==> config.mk <==
export PLATFORM = asap7
export DESIGN_NAME = lcd_scheduler
export DESIGN_NICKNAME = d
export VERILOG_FILES = /design/src/rtl/lcd_scheduler.sv
export SDC_FILE = /design/constraint.sdc
export NUM_CORES = 1
export LEC_CHECK = 0
export BUFFER_PORTS_ARGS = -buffer_cell BUFx4_ASAP7_75t_R
export CAP_MARGIN = 20
export CORE_ASPECT_RATIO = 2
export CORE_UTILIZATION = 43
export CORNER = WC
export CTS_CLUSTER_SIZE = 28
export DETAILED_ROUTE_END_ITERATION = 8
export PLACE_DENSITY = 0.66
export SLEW_MARGIN = 20
export SYNTH_ARGS = -nofsm -noshare
export SYNTH_HDL_FRONTEND = slang
export SYNTH_SLANG_ARGS = --single-unit
==> constraint.sdc <==
# times in ps, capacitances in fF
create_clock -name Clk -period 540 [get_ports Clk]
set_input_delay 108 -clock Clk [delete_from_list [all_inputs] [get_ports Clk]]
set_output_delay 108 -clock Clk [all_outputs]
set_load 2 [all_outputs]
==> src/rtl/lcd_scheduler.sv <==
// lcd_scheduler: power-on init sequencer and two-port arbiter for the
// 16x2 character LCD bus. Each granted byte goes out with a setup phase,
// an enable pulse and a post-strobe execution wait.
//
// Ports:
//   Clk         system clock
//   reset       asynchronous, active-low
//   req[1:0]    per-port request, level, held until ack
//   rs[1:0]     per-port register select (0 command, 1 data)
//   din[15:0]   per-port byte, port p on din[8p+7:8p]
//   lock[1:0]   per-port grant lock for multi-byte strings
//   ack[1:0]    one-cycle completion pulse per port
//   init_done   high once the init sequence has completed
//   n_LCD_DATA  packed LCD bus {ON, RS, EN, DB[7:0]}
//
// Build option: LCD_SCHED_RR_EN selects round-robin arbitration between
// the ports; without it port 0 has fixed priority over port 1.
module lcd_scheduler #(
    parameter int unsigned POR_WAIT   = 750000,
    parameter int unsigned SETUP_CYC  = 4,
    parameter int unsigned EN_CYC     = 12,
    parameter int unsigned EXEC_WAIT  = 2500,
    parameter int unsigned CLEAR_WAIT = 100000
) (
    input  logic        Clk,
    input  logic        reset,
    input  logic [1:0]  req,
    input  logic [1:0]  rs,
    input  logic [15:0] din,
    input  logic [1:0]  lock,
    output logic [1:0]  ack,
    output logic        init_done,
    output logic [10:0] n_LCD_DATA
);

    localparam int unsigned CNT_W = 20;

    // Terminal counts: a phase of N cycles ends when the counter reads N-1.
    localparam logic [CNT_W-1:0] POR_LAST   = CNT_W'(POR_WAIT - 1);
    localparam logic [CNT_W-1:0] SETUP_LAST = CNT_W'(SETUP_CYC - 1);
    localparam logic [CNT_W-1:0] EN_LAST    = CNT_W'(EN_CYC - 1);
    localparam logic [CNT_W-1:0] EXEC_LAST  = CNT_W'(EXEC_WAIT - 1);
    localparam logic [CNT_W-1:0] CLEAR_LAST = CNT_W'(CLEAR_WAIT - 1);

    localparam logic [2:0] ST_POR    = 3'd0;
    localparam logic [2:0] ST_INIT   = 3'd1;
    localparam logic [2:0] ST_IDLE   = 3'd2;
    localparam logic [2:0] ST_SETUP  = 3'd3;
    localparam logic [2:0] ST_STROBE = 3'd4;
    localparam logic [2:0] ST_WAIT   = 3'd5;

    typedef struct packed {
        logic       on;
        logic       rs;
        logic       en;
        logic [7:0] db;
    } lcd_bus_t;

    logic [2:0]       state_q, state_d;
    logic [CNT_W-1:0] cnt_q, cnt_d;
    logic [1:0]       init_idx_q, init_idx_d;
    logic             init_done_q, init_done_d;
    logic [1:0]       ack_q, ack_d;
    lcd_bus_t         bus_q, bus_d;
    logic             owner_q, owner_d;
`ifdef LCD_SCHED_RR_EN
    logic             rr_ptr_q, rr_ptr_d;
`endif

    logic             lock_hit;
    logic             win;
    logic             is_clear;
    logic [CNT_W-1:0] wait_last;

    // Init command ROM: function set, display on, clear, entry mode.
    function automatic logic [7:0] init_byte(input logic [1:0] idx);
        case (idx)
            2'd0:    init_byte = 8'h38;
            2'd1:    init_byte = 8'h0C;
            2'd2:    init_byte = 8'h01;
            default: init_byte = 8'h06;
        endcase
    endfunction

    // Clear/home commands need the long execution wait.
    always_comb begin
        is_clear  = !bus_q.rs && (bus_q.db == 8'h01 || bus_q.db == 8'h02 || bus_q.db == 8'h03);
        wait_last = is_clear ? CLEAR_LAST : EXEC_LAST;
    end

    // Winner select; a lock only applies at the sample that ends its ack cycle.
    always_comb begin
        lock_hit = |(ack_q & lock & req);
        if (lock_hit) begin
            win = owner_q;
        end else if (&req) begin
`ifdef LCD_SCHED_RR_EN
            win = rr_ptr_q;
`else
            win = 1'b0;
`endif
        end else begin
            win = req[1];
        end
    end

    // Next-state and registered-output logic.
    always_comb begin
        state_d     = state_q;
        cnt_d       = cnt_q + CNT_W'(1);
        init_idx_d  = init_idx_q;
        init_done_d = init_done_q;
        ack_d       = 2'b00;
        bus_d       = bus_q;
        owner_d     = owner_q;
`ifdef LCD_SCHED_RR_EN
        rr_ptr_d    = rr_ptr_q;
`endif
        case (state_q)
            ST_POR: begin
                bus_d.on = 1'b1;
                if (cnt_q == POR_LAST) begin
                    state_d = ST_INIT;
                    cnt_d   = '0;
                end
            end
            ST_INIT: begin
                bus_d   = {1'b1, 1'b0, 1'b0, init_byte(init_idx_q)};
                state_d = ST_SETUP;
                cnt_d   = '0;
            end
            ST_IDLE: begin
                cnt_d = '0;
                if (init_done_q && (|req)) begin
                    owner_d = win;
                    bus_d   = {1'b1, rs[win], 1'b0, (win ? din[15:8] : din[7:0])};
                    state_d = ST_SETUP;
`ifdef LCD_SCHED_RR_EN
                    rr_ptr_d = ~win;
`endif
                end
            end
            ST_SETUP: begin
                if (cnt_q == SETUP_LAST) begin
                    state_d  = ST_STROBE;
                    cnt_d    = '0;
                    bus_d.en = 1'b1;
                end
            end
            ST_STROBE: begin
                if (cnt_q == EN_LAST) begin
                    state_d  = ST_WAIT;
                    cnt_d    = '0;
                    bus_d.en = 1'b0;
                end
            end
            ST_WAIT: begin
                if (cnt_q == wait_last) begin
                    cnt_d = '0;
                    if (!init_done_q) begin
                        if (init_idx_q == 2'd3) begin
                            state_d     = ST_IDLE;
                            init_done_d = 1'b1;
                            init_idx_d  = 2'd0;
                        end else begin
                            state_d    = ST_INIT;
                            init_idx_d = init_idx_q + 2'd1;
                        end
                    end else begin
                        state_d        = ST_IDLE;
                        ack_d[owner_q] = 1'b1;
                    end
                end
            end
            default: begin
                state_d = ST_POR;
                cnt_d   = '0;
            end
        endcase
    end

    // State and output registers.
    always_ff @(posedge Clk or negedge reset) begin
        if (!reset) begin
            state_q     <= ST_POR;
            cnt_q       <= '0;
            init_idx_q  <= 2'd0;
            init_done_q <= 1'b0;
            ack_q       <= 2'b00;
            bus_q       <= '0;
            owner_q     <= 1'b0;
`ifdef LCD_SCHED_RR_EN
            rr_ptr_q    <= 1'b0;
`endif
        end else begin
            state_q     <= state_d;
            cnt_q       <= cnt_d;
            init_idx_q  <= init_idx_d;
            init_done_q <= init_done_d;
            ack_q       <= ack_d;
            bus_q       <= bus_d;
            owner_q     <= owner_d;
`ifdef LCD_SCHED_RR_EN
            rr_ptr_q    <= rr_ptr_d;
`endif
        end
    end

    assign ack        = ack_q;
    assign init_done  = init_done_q;
    assign n_LCD_DATA = bus_q;

endmodule

==> results of run 1 <==
critical path: stages (launching register included):
cell and delay, ps:
DFFASRHQNx1_ASAP7_75t_R 98, BUFx2_ASAP7_75t_R 51, NOR2x1_ASAP7_75t_R 21, AND5x1_ASAP7_75t_R 62, AND5x1_ASAP7_75t_R 65, AND5x1_ASAP7_75t_R 83
AND3x1_ASAP7_75t_R 55, XNOR2x2_ASAP7_75t_R 40
layout make-up:
cell class | count | area [sq um] | area share (%)
multi-input cells | 181 | 18.52 | 40.74
inverters | 30 | 1.312 | 2.887
flip-flops and latches | 40 | 15.16 | 33.37
repair buffers | 56 | 5.176 | 11.39
tie cells | 40 | 1.750 | 3.850
clock buffers | 7 | 0.7873 | 1.732
well taps | 94 | 2.741 | 6.031
state kept, by name, summed over array words and instances (netlist names):
| signal | cells |
|---|---|
| ack | 2 |
| init_idx_q | 2 |
| owner_q | 1 |
| state_q | 3 |
| cnt_q | 20 |
| n_LCD_DATA | 11 |
| init_done | 1 |
final timing paths:
path,endpoint,cells past startpoint
worst min register to register,n_LCD_DATA[10],1
worst max-delay path,init_idx_q[1],7
worst min-delay path,n_LCD_DATA[8],1
worst max register to register,init_idx_q[1],7
min in group Clk,n_LCD_DATA[10],1
max in group asynchronous,n_LCD_DATA[5],1
kinds of logic after synthesis:
group | after synthesis
AO/OA/AOI/OAI | 55
XOR/XNOR | 6
buffers and inverters | 48
flip-flops | 40
other | 1
AND/OR/NAND/NOR | 120
routing by layer:
metal / wire (um) / share of wire [%] / vias up / GRT usage [%]
M1: - / - / 1050 / -
M2: 226 / 29 / 1467 / 13.13
M3: 464 / 60 / 132 / 19.51
M4: 50 / 6.5 / 26 / 2.022
M5: 26 / 3.4 / 0 / 2.640
M6: 0 / 0 / 0 / 0
M7: 0 / 0 / - / 0
power groups by stage:
stage	Combinational (mW)	Sequential, mW	Clock (mW)
floorplan	0.00472	0.0420	0
global placement	0.00993	0.0420	0
detailed placement	0.00995	0.0420	0
CTS	0.00999	0.0408	0.0422
global route	0.0106	0.0407	0.0443
finish	0.0100	0.0408	0.0414
per-stage QoR:
step	total power [mW]	instance area [sq um]	hold slack, ps	util, %	std cells
final	0.09223	45.45	50.03	55.73	448
after CTS	0.09301	45.45	50.42	55.73	448
after floorplan	0.04674	38.08	78.08	-	309
after detailed placement	0.05196	44.66	83.50	54.76	441
after global placement	0.05194	44.66	82.15	54.76	441
after global routing	0.09566	45.45	48.22	55.73	448
cells in the final DEF, fill, tap and decap left out, types with 3 or more instances in the layout:
| master | n |
|---|---|
| AOI21x1_ASAP7_75t_R | 5 |
| AND3x1_ASAP7_75t_R | 27 |
| TIEHIx1_ASAP7_75t_R | 40 |
| OA31x2_ASAP7_75t_R | 4 |
| AO32x1_ASAP7_75t_R | 5 |
| NOR2x1_ASAP7_75t_R | 11 |
| OR3x1_ASAP7_75t_R | 11 |
| OR5x1_ASAP7_75t_R | 3 |
| OA21x2_ASAP7_75t_R | 11 |
| INVx1_ASAP7_75t_R | 30 |
| XOR2x2_ASAP7_75t_R | 3 |
| OAI21x1_ASAP7_75t_R | 7 |
| BUFx4_ASAP7_75t_R | 42 |
| OR2x2_ASAP7_75t_R | 8 |
| AND4x1_ASAP7_75t_R | 8 |
| OA211x2_ASAP7_75t_R | 3 |
| AND2x2_ASAP7_75t_R | 15 |
| AO21x1_ASAP7_75t_R | 15 |
| AND5x1_ASAP7_75t_R | 5 |
| BUFx2_ASAP7_75t_R | 19 |
| DFFASRHQNx1_ASAP7_75t_R | 40 |
| NAND2x1_ASAP7_75t_R | 28 |
| XNOR2x2_ASAP7_75t_R | 3 |
==> flow_results.xml, run 1 <==
<?xml version="1.0" encoding="UTF-8"?>
<metrics>
  <group name="timing">
    <metric name="rsz0062_at_grt" unit="">no</metric>
    <metric name="drv_slew" unit="">0</metric>
    <metric name="post-route-min-period" unit="ps">504.4</metric>
    <metric name="setup_violations" unit="">0</metric>
    <metric name="timing.clock.skew" unit="ps">4.681</metric>
    <metric name="hold_violations" unit="">0</metric>
    <metric name="slew_at_the_pin_with_the_worst_max_slew_slack" unit="ps">150.4</metric>
    <metric name="fmax" unit="MHz">1983</metric>
    <metric name="finalSetupTns" unit="ps">0</metric>
    <metric name="max_slew_margin" unit="%">53.01</metric>
    <metric name="layout_worst_path_cycle_share" unit="%">93.40</metric>
    <metric name="setup_slack" unit="ps">35.62</metric>
  </group>
  <group name="yosys">
    <metric name="synth_fa_ha_area_share" unit="%">0</metric>
    <metric name="yosys_warnings" unit="">1</metric>
    <metric name="synth_comb_area_leader" unit="">simple AND/OR/NAND/NOR gates</metric>
    <metric name="synth_area_leaders" unit="">DFFASRHQNx1_ASAP7_75t_R 42%, NAND2x1_ASAP7_75t_R 6.7%, AND3x1_ASAP7_75t_R 6.5%, AND2x2_ASAP7_75t_R 3.6%, AO21x1_ASAP7_75t_R 3.6%</metric>
    <metric name="syn-instance-count" unit="">270</metric>
    <metric name="netlist.area_leader.share" unit="%">41.68</metric>
    <metric name="mappedNetlistArea" unit="sq um">36.38</metric>
    <metric name="synthesized_area_fraction_occupied_by_and_or_nand_nor_cells" unit="%">30.42</metric>
    <metric name="netlist.top_cell.by_area" unit="">DFFASRHQNx1_ASAP7_75t_R</metric>
    <metric name="synth.cells.most_frequent" unit="">40 x DFFASRHQNx1_ASAP7_75t_R, 30 x INVx1_ASAP7_75t_R, 28 x NAND2x1_ASAP7_75t_R</metric>
    <metric name="synth-compound-area-share" unit="%">17.84</metric>
    <metric name="synth_flop_cell" unit="">DFFASRHQNx1_ASAP7_75t_R</metric>
    <metric name="yosysMostFrequentCell" unit="">DFFASRHQNx1_ASAP7_75t_R</metric>
    <metric name="yosys_reg_bits" unit="">40</metric>
    <metric name="syn-mean-instance-area" unit="sq um">0.1347</metric>
    <metric name="postSynth.asyncResetShare" unit="%">100.0</metric>
    <metric name="synth.yosys.seq_area_share" unit="%">41.68</metric>
    <metric name="netlist-cell-type-count" unit="">32</metric>
    <metric name="synth_xor_area_share" unit="%">2.645</metric>
  </group>
  <group name="drt">
    <metric name="antenna_left" unit="">0</metric>
    <metric name="routed_wl" unit="um">768</metric>
    <metric name="drc_errors" unit="">0</metric>
    <metric name="detail_route.vias_per_cell" unit="">5.971</metric>
    <metric name="detail_route.wl_per_cell" unit="um">1.714</metric>
    <metric name="drt_first_pass_iters" unit="">2</metric>
    <metric name="total_number_of_vias" unit="">2675</metric>
    <metric name="drt_iter0_markers" unit="">18</metric>
  </group>
  <group name="clock_network">
    <metric name="clock_path_buffers" unit="">2</metric>
    <metric name="postCtsResizedCells" unit="">0</metric>
    <metric name="worst_setup_hold_path_clk_slew" unit="ps">34</metric>
    <metric name="number_of_sinks_handled_by_clock_tree_synthesis" unit="">40</metric>
    <metric name="cts-buffers-inserted" unit="">5</metric>
    <metric name="cts.repair_timing.setup_buffer_count" unit="">0</metric>
    <metric name="ctsRootBufferMaster" unit="">BUFx4_ASAP7_75t_R</metric>
    <metric name="ctsHoldBuffers" unit="">0</metric>
    <metric name="cts_tree" unit="">built</metric>
    <metric name="clk_latency" unit="ps">81</metric>
    <metric name="clock_tree.htree_level_count" unit="">2</metric>
  </group>
  <group name="job">
    <metric name="drv.max_cap_violation_count" unit="">0</metric>
  </group>
  <group name="setup_path">
    <metric name="timing.critical_path.from" unit="">cnt_q[0]</metric>
    <metric name="timing.reg2reg.setup_slack" unit="ps">36</metric>
    <metric name="r2r-start" unit="">cnt_q[0]</metric>
    <metric name="crit_path_max_fanout" unit="">6</metric>
    <metric name="critPathRequiredTime" unit="ps">593</metric>
    <metric name="element_type_at_the_critical_path_start" unit="">flop</metric>
    <metric name="critPathKind" unit="">flop to flop</metric>
    <metric name="worst_ep_arrival_time" unit="ps">557</metric>
    <metric name="end_kind" unit="">flop</metric>
  </group>
  <group name="finish">
    <metric name="drive_above_1_share" unit="%">32.20</metric>
    <metric name="number_of_fill_cells" unit="">448</metric>
    <metric name="antenna_diode_count" unit="">0</metric>
    <metric name="nets" unit="">378</metric>
    <metric name="area_growth" unit="%">24.93</metric>
  </group>
  <group name="power_and_ir_drop">
    <metric name="clockPowerShare" unit="%">44.9</metric>
    <metric name="vdd_ir_drop_max" unit="uV">776.0</metric>
    <metric name="switching_fraction" unit="%">27.73</metric>
    <metric name="power_frac_comb" unit="%">10.9</metric>
    <metric name="power.leakage" unit="nW">537.4</metric>
    <metric name="power_switching" unit="uW">25.58</metric>
    <metric name="p_int" unit="uW">66.12</metric>
    <metric name="power.share.sequential" unit="%">44.2</metric>
    <metric name="power_density" unit="mW/mm^2">2030</metric>
  </group>
  <group name="floorplan">
    <metric name="core_region_area" unit="sq um">81.55</metric>
    <metric name="design.die.area" unit="sq um">127.6</metric>
    <metric name="die_height" unit="um">15.01</metric>
    <metric name="die_w" unit="um">8.503</metric>
    <metric name="num_rows" unit="">47</metric>
    <metric name="pin_count" unit="">38</metric>
    <metric name="initial_core_util" unit="%">44.61</metric>
  </group>
  <group name="place">
    <metric name="detailedPlace.worstSlack" unit="ps">38.14</metric>
    <metric name="globalplace.congestion" unit="">0.5405</metric>
    <metric name="dpl.hpwl" unit="um">616.9</metric>
    <metric name="port-buffer-count" unit="">37</metric>
  </group>
  <group name="outcome">
    <metric name="outcome" unit="">finished, final reports clean</metric>
  </group>
  <group name="global_route">
    <metric name="first_pass_grt_wire_length" unit="um">1232</metric>
    <metric name="grt_max_degree" unit="">41</metric>
    <metric name="grt_pass1_vias" unit="">2590</metric>
    <metric name="grt_use_total" unit="%">7.855</metric>
    <metric name="globalRouteOverflowTotal" unit="">0</metric>
  </group>
  <group name="worst_hold_path">
    <metric name="min-delay-path-class" unit="">input pin to async pin</metric>
  </group>
</metrics>
Note: power is estimated with default switching activity, not from simulation.
==> inputs of run 2 (changes only) <==
--- a/config.mk
+++ b/config.mk
@@ -10,6 +10,7 @@
 export CORE_ASPECT_RATIO = 2
 export CORE_UTILIZATION = 43
 export CORNER = WC
+export CTS_BUF_LIST = BUFx8_ASAP7_75t_R
 export CTS_CLUSTER_SIZE = 28
 export DETAILED_ROUTE_END_ITERATION = 8
 export PLACE_DENSITY = 0.66
==> run 2 against run 1 <==
Final area grew 0.42%. Die area is the same. Critical path type unchanged. Utilization increased by 0.23 points. Sequential power about the same. Clock skew decreased by 1.6 ps. First-iteration DRC count grew 78%. Maximum frequency rose by 0.48%. Power grew 6.1%. Global-route usage stayed put. Critical path depth is the same. Worst hold slack better by 18 ps. Largest cell class unchanged.
==> flow_results.xml, run 2 (synthesized netlist as in run 1, its figures left out) <==
<?xml version="1.0" encoding="UTF-8"?>
<metrics>
  <group name="clock_network">
    <metric name="clock_path_buffers" unit="">2</metric>
    <metric name="number_of_sinks_handled_by_clock_tree_synthesis" unit="">40</metric>
    <metric name="clock_tree.htree_level_count" unit="">2</metric>
    <metric name="ctsHoldBuffers" unit="">0</metric>
    <metric name="cts-buffers-inserted" unit="">5</metric>
    <metric name="ctsRootBufferMaster" unit="">BUFx8_ASAP7_75t_R</metric>
    <metric name="clk_latency" unit="ps">68</metric>
    <metric name="worst_setup_hold_path_clk_slew" unit="ps">22</metric>
    <metric name="postCtsResizedCells" unit="">0</metric>
    <metric name="cts_tree" unit="">built</metric>
    <metric name="cts.repair_timing.setup_buffer_count" unit="">0</metric>
  </group>
  <group name="global_route">
    <metric name="grt_use_total" unit="%">7.855</metric>
    <metric name="grt.busiest_layer" unit="">M3</metric>
    <metric name="grt_max_degree" unit="">41</metric>
    <metric name="first_pass_grt_wire_length" unit="um">1230</metric>
    <metric name="groute.layer.m2.usage" unit="%">13.19</metric>
    <metric name="use_m4" unit="%">2.123</metric>
    <metric name="globalRouteOverflowTotal" unit="">0</metric>
    <metric name="global_route.usage.m3" unit="%">19.39</metric>
    <metric name="grt_pass1_vias" unit="">2591</metric>
  </group>
  <group name="timing">
    <metric name="hold_slack" unit="ps">68.21</metric>
    <metric name="timing.clock.skew" unit="ps">3.059</metric>
    <metric name="hold_violations" unit="">0</metric>
    <metric name="setup_violations" unit="">0</metric>
    <metric name="max_slew_margin" unit="%">52.95</metric>
    <metric name="rsz0062_at_grt" unit="">no</metric>
    <metric name="slew_at_the_pin_with_the_worst_max_slew_slack" unit="ps">150.6</metric>
    <metric name="post-route-min-period" unit="ps">502.0</metric>
    <metric name="drv_slew" unit="">0</metric>
    <metric name="layout_worst_path_cycle_share" unit="%">92.96</metric>
    <metric name="fmax" unit="MHz">1992</metric>
    <metric name="finalSetupTns" unit="ps">0</metric>
  </group>
  <group name="finish">
    <metric name="largest_register_ffs" unit="">20</metric>
    <metric name="area_growth" unit="%">25.45</metric>
    <metric name="most-common-layout-cells" unit="">40 x DFFASRHQNx1_ASAP7_75t_R, 40 x TIEHIx1_ASAP7_75t_R, 37 x BUFx4_ASAP7_75t_R</metric>
    <metric name="nets" unit="">378</metric>
    <metric name="top_register" unit="">cnt_q</metric>
    <metric name="drive_above_1_share" unit="%">31.92</metric>
    <metric name="finalNonFillerCells" unit="">448</metric>
    <metric name="antenna_diode_count" unit="">0</metric>
    <metric name="utilization" unit="%">55.96</metric>
    <metric name="layout.cell_area.non_filler" unit="sq um">45.64</metric>
  </group>
  <group name="job">
    <metric name="drv.max_cap_violation_count" unit="">0</metric>
  </group>
  <group name="drt">
    <metric name="m3_wirelength_from_detailed_routing" unit="um">462</metric>
    <metric name="detail_route.wl_per_cell" unit="um">1.714</metric>
    <metric name="total_number_of_vias" unit="">2667</metric>
    <metric name="m2Wirelength" unit="um">230</metric>
    <metric name="routed_wl" unit="um">768</metric>
    <metric name="drt_first_pass_iters" unit="">2</metric>
    <metric name="drc_errors" unit="">0</metric>
    <metric name="drt_iter0_markers" unit="">32</metric>
    <metric name="antenna_left" unit="">0</metric>
    <metric name="wl_m4" unit="um">47</metric>
    <metric name="detail_route.vias_per_cell" unit="">5.953</metric>
  </group>
  <group name="place">
    <metric name="cell_total_after_placement" unit="">441</metric>
    <metric name="dpl.hpwl" unit="um">616.9</metric>
    <metric name="port-buffer-count" unit="">37</metric>
    <metric name="globalplace.congestion" unit="">0.5405</metric>
    <metric name="placed_area" unit="sq um">44.66</metric>
  </group>
  <group name="setup_path">
    <metric name="worstSetupPathDepth" unit="">7</metric>
    <metric name="worst_path_most_repeated_cell" unit="">AND5x1_ASAP7_75t_R</metric>
    <metric name="worst_ep_arrival_time" unit="ps">541</metric>
    <metric name="cp_slowest_stage_delay" unit="ps">94</metric>
    <metric name="worst_path_dominant_cell_family" unit="">simple AND/OR/NAND/NOR gates</metric>
    <metric name="timing.reg2reg.worst_path_depth" unit="">7</metric>
    <metric name="crit_path_cell_trace" unit="">BUFx2 &gt; NOR2x1 &gt; AND5x1 &gt; AND5x1 &gt; AND5x1 &gt; AND3x1 &gt; XNOR2x2</metric>
    <metric name="end_kind" unit="">flop</metric>
    <metric name="element_type_at_the_critical_path_start" unit="">flop</metric>
    <metric name="timing.critical_path.buf_inv" unit="">1</metric>
    <metric name="crit_path_max_fanout" unit="">6</metric>
    <metric name="critPathRequiredTime" unit="ps">579</metric>
    <metric name="timing.critical_path.slowest_stage_cell" unit="">DFFASRHQNx1_ASAP7_75t_R</metric>
    <metric name="critPathKind" unit="">flop to flop</metric>
  </group>
  <group name="floorplan">
    <metric name="initial_core_util" unit="%">44.61</metric>
    <metric name="die_height" unit="um">15.01</metric>
    <metric name="num_rows" unit="">47</metric>
    <metric name="die_w" unit="um">8.503</metric>
    <metric name="core_region_area" unit="sq um">81.55</metric>
    <metric name="pin_count" unit="">38</metric>
    <metric name="design.die.area" unit="sq um">127.6</metric>
  </group>
  <group name="power_and_ir_drop">
    <metric name="vdd_ir_drop_max" unit="uV">949.6</metric>
    <metric name="power_density" unit="mW/mm^2">2145</metric>
    <metric name="power.leakage" unit="nW">541.5</metric>
  </group>
  <group name="worst_hold_path">
    <metric name="min-delay-path-class" unit="">input pin to async pin</metric>
  </group>
  <group name="outcome">
    <metric name="outcome" unit="">finished, final reports clean</metric>
  </group>
</metrics>
## run 2: cell types whose count changed in the layout (fill, tap and decap cells not counted)
cell / change
BUFx4_ASAP7_75t_R: -5
BUFx10_ASAP7_75t_R: -1
BUFx2_ASAP7_75t_R: -1
BUFx8_ASAP7_75t_R: +5
INVx2_ASAP7_75t_R: +1
INVx1_ASAP7_75t_R: +1
## run 2: path summary, 6_finish.rpt
path	slack [ps]	endpoint	start
max reg2reg	38	init_idx_q[1]	cnt_q[0]
min	68	n_LCD_DATA[8]	reset
max	38	init_idx_q[1]	cnt_q[0]
min in group Clk	84	n_LCD_DATA[10]	n_LCD_DATA[10]
min reg2reg	84	n_LCD_DATA[10]	n_LCD_DATA[10]
max in group asynchronous	434	cnt_q[11]	reset
## run 2: cell type report
cell class / instances / area (sq um)
repair buffers: 56 / 5.176
flip-flops and latches: 40 / 15.16
clock buffers: 5 / 0.8748
multi-input cells: 181 / 18.52
clock inverters: 2 / 0.1021
fillers: 443 / 35.91
tie cells: 40 / 1.750
well taps: 94 / 2.741
inverters: 30 / 1.312
## run 2: where the power goes
part           total (mW)  switching [mW]  internal (mW)
clock network      0.0468          0.0215         0.0253
registers          0.0410               0         0.0410
logic              0.0100         0.00473        0.00485
total              0.0979          0.0263         0.0711
## run 2: layer usage
| layer | share of wire, % | vias up |
|---|---|---|
| M1 | - | 1050 |
| M2 | 30 | 1475 |
| M3 | 60 | 119 |
| M4 | 6.1 | 23 |
| M5 | 3.4 | 0 |
| M6 | 0 | 0 |
| M7 | 0 | - |
## run 2: per-stage QoR
step                      total power [mW]  worst slack [ps]
final                              0.09788             38.03
after global routing                0.1013             28.82
after CTS                          0.09884             37.50
after detailed placement           0.05196             38.14
after global placement             0.05194             44.66
after floorplan                    0.04674            -34.87
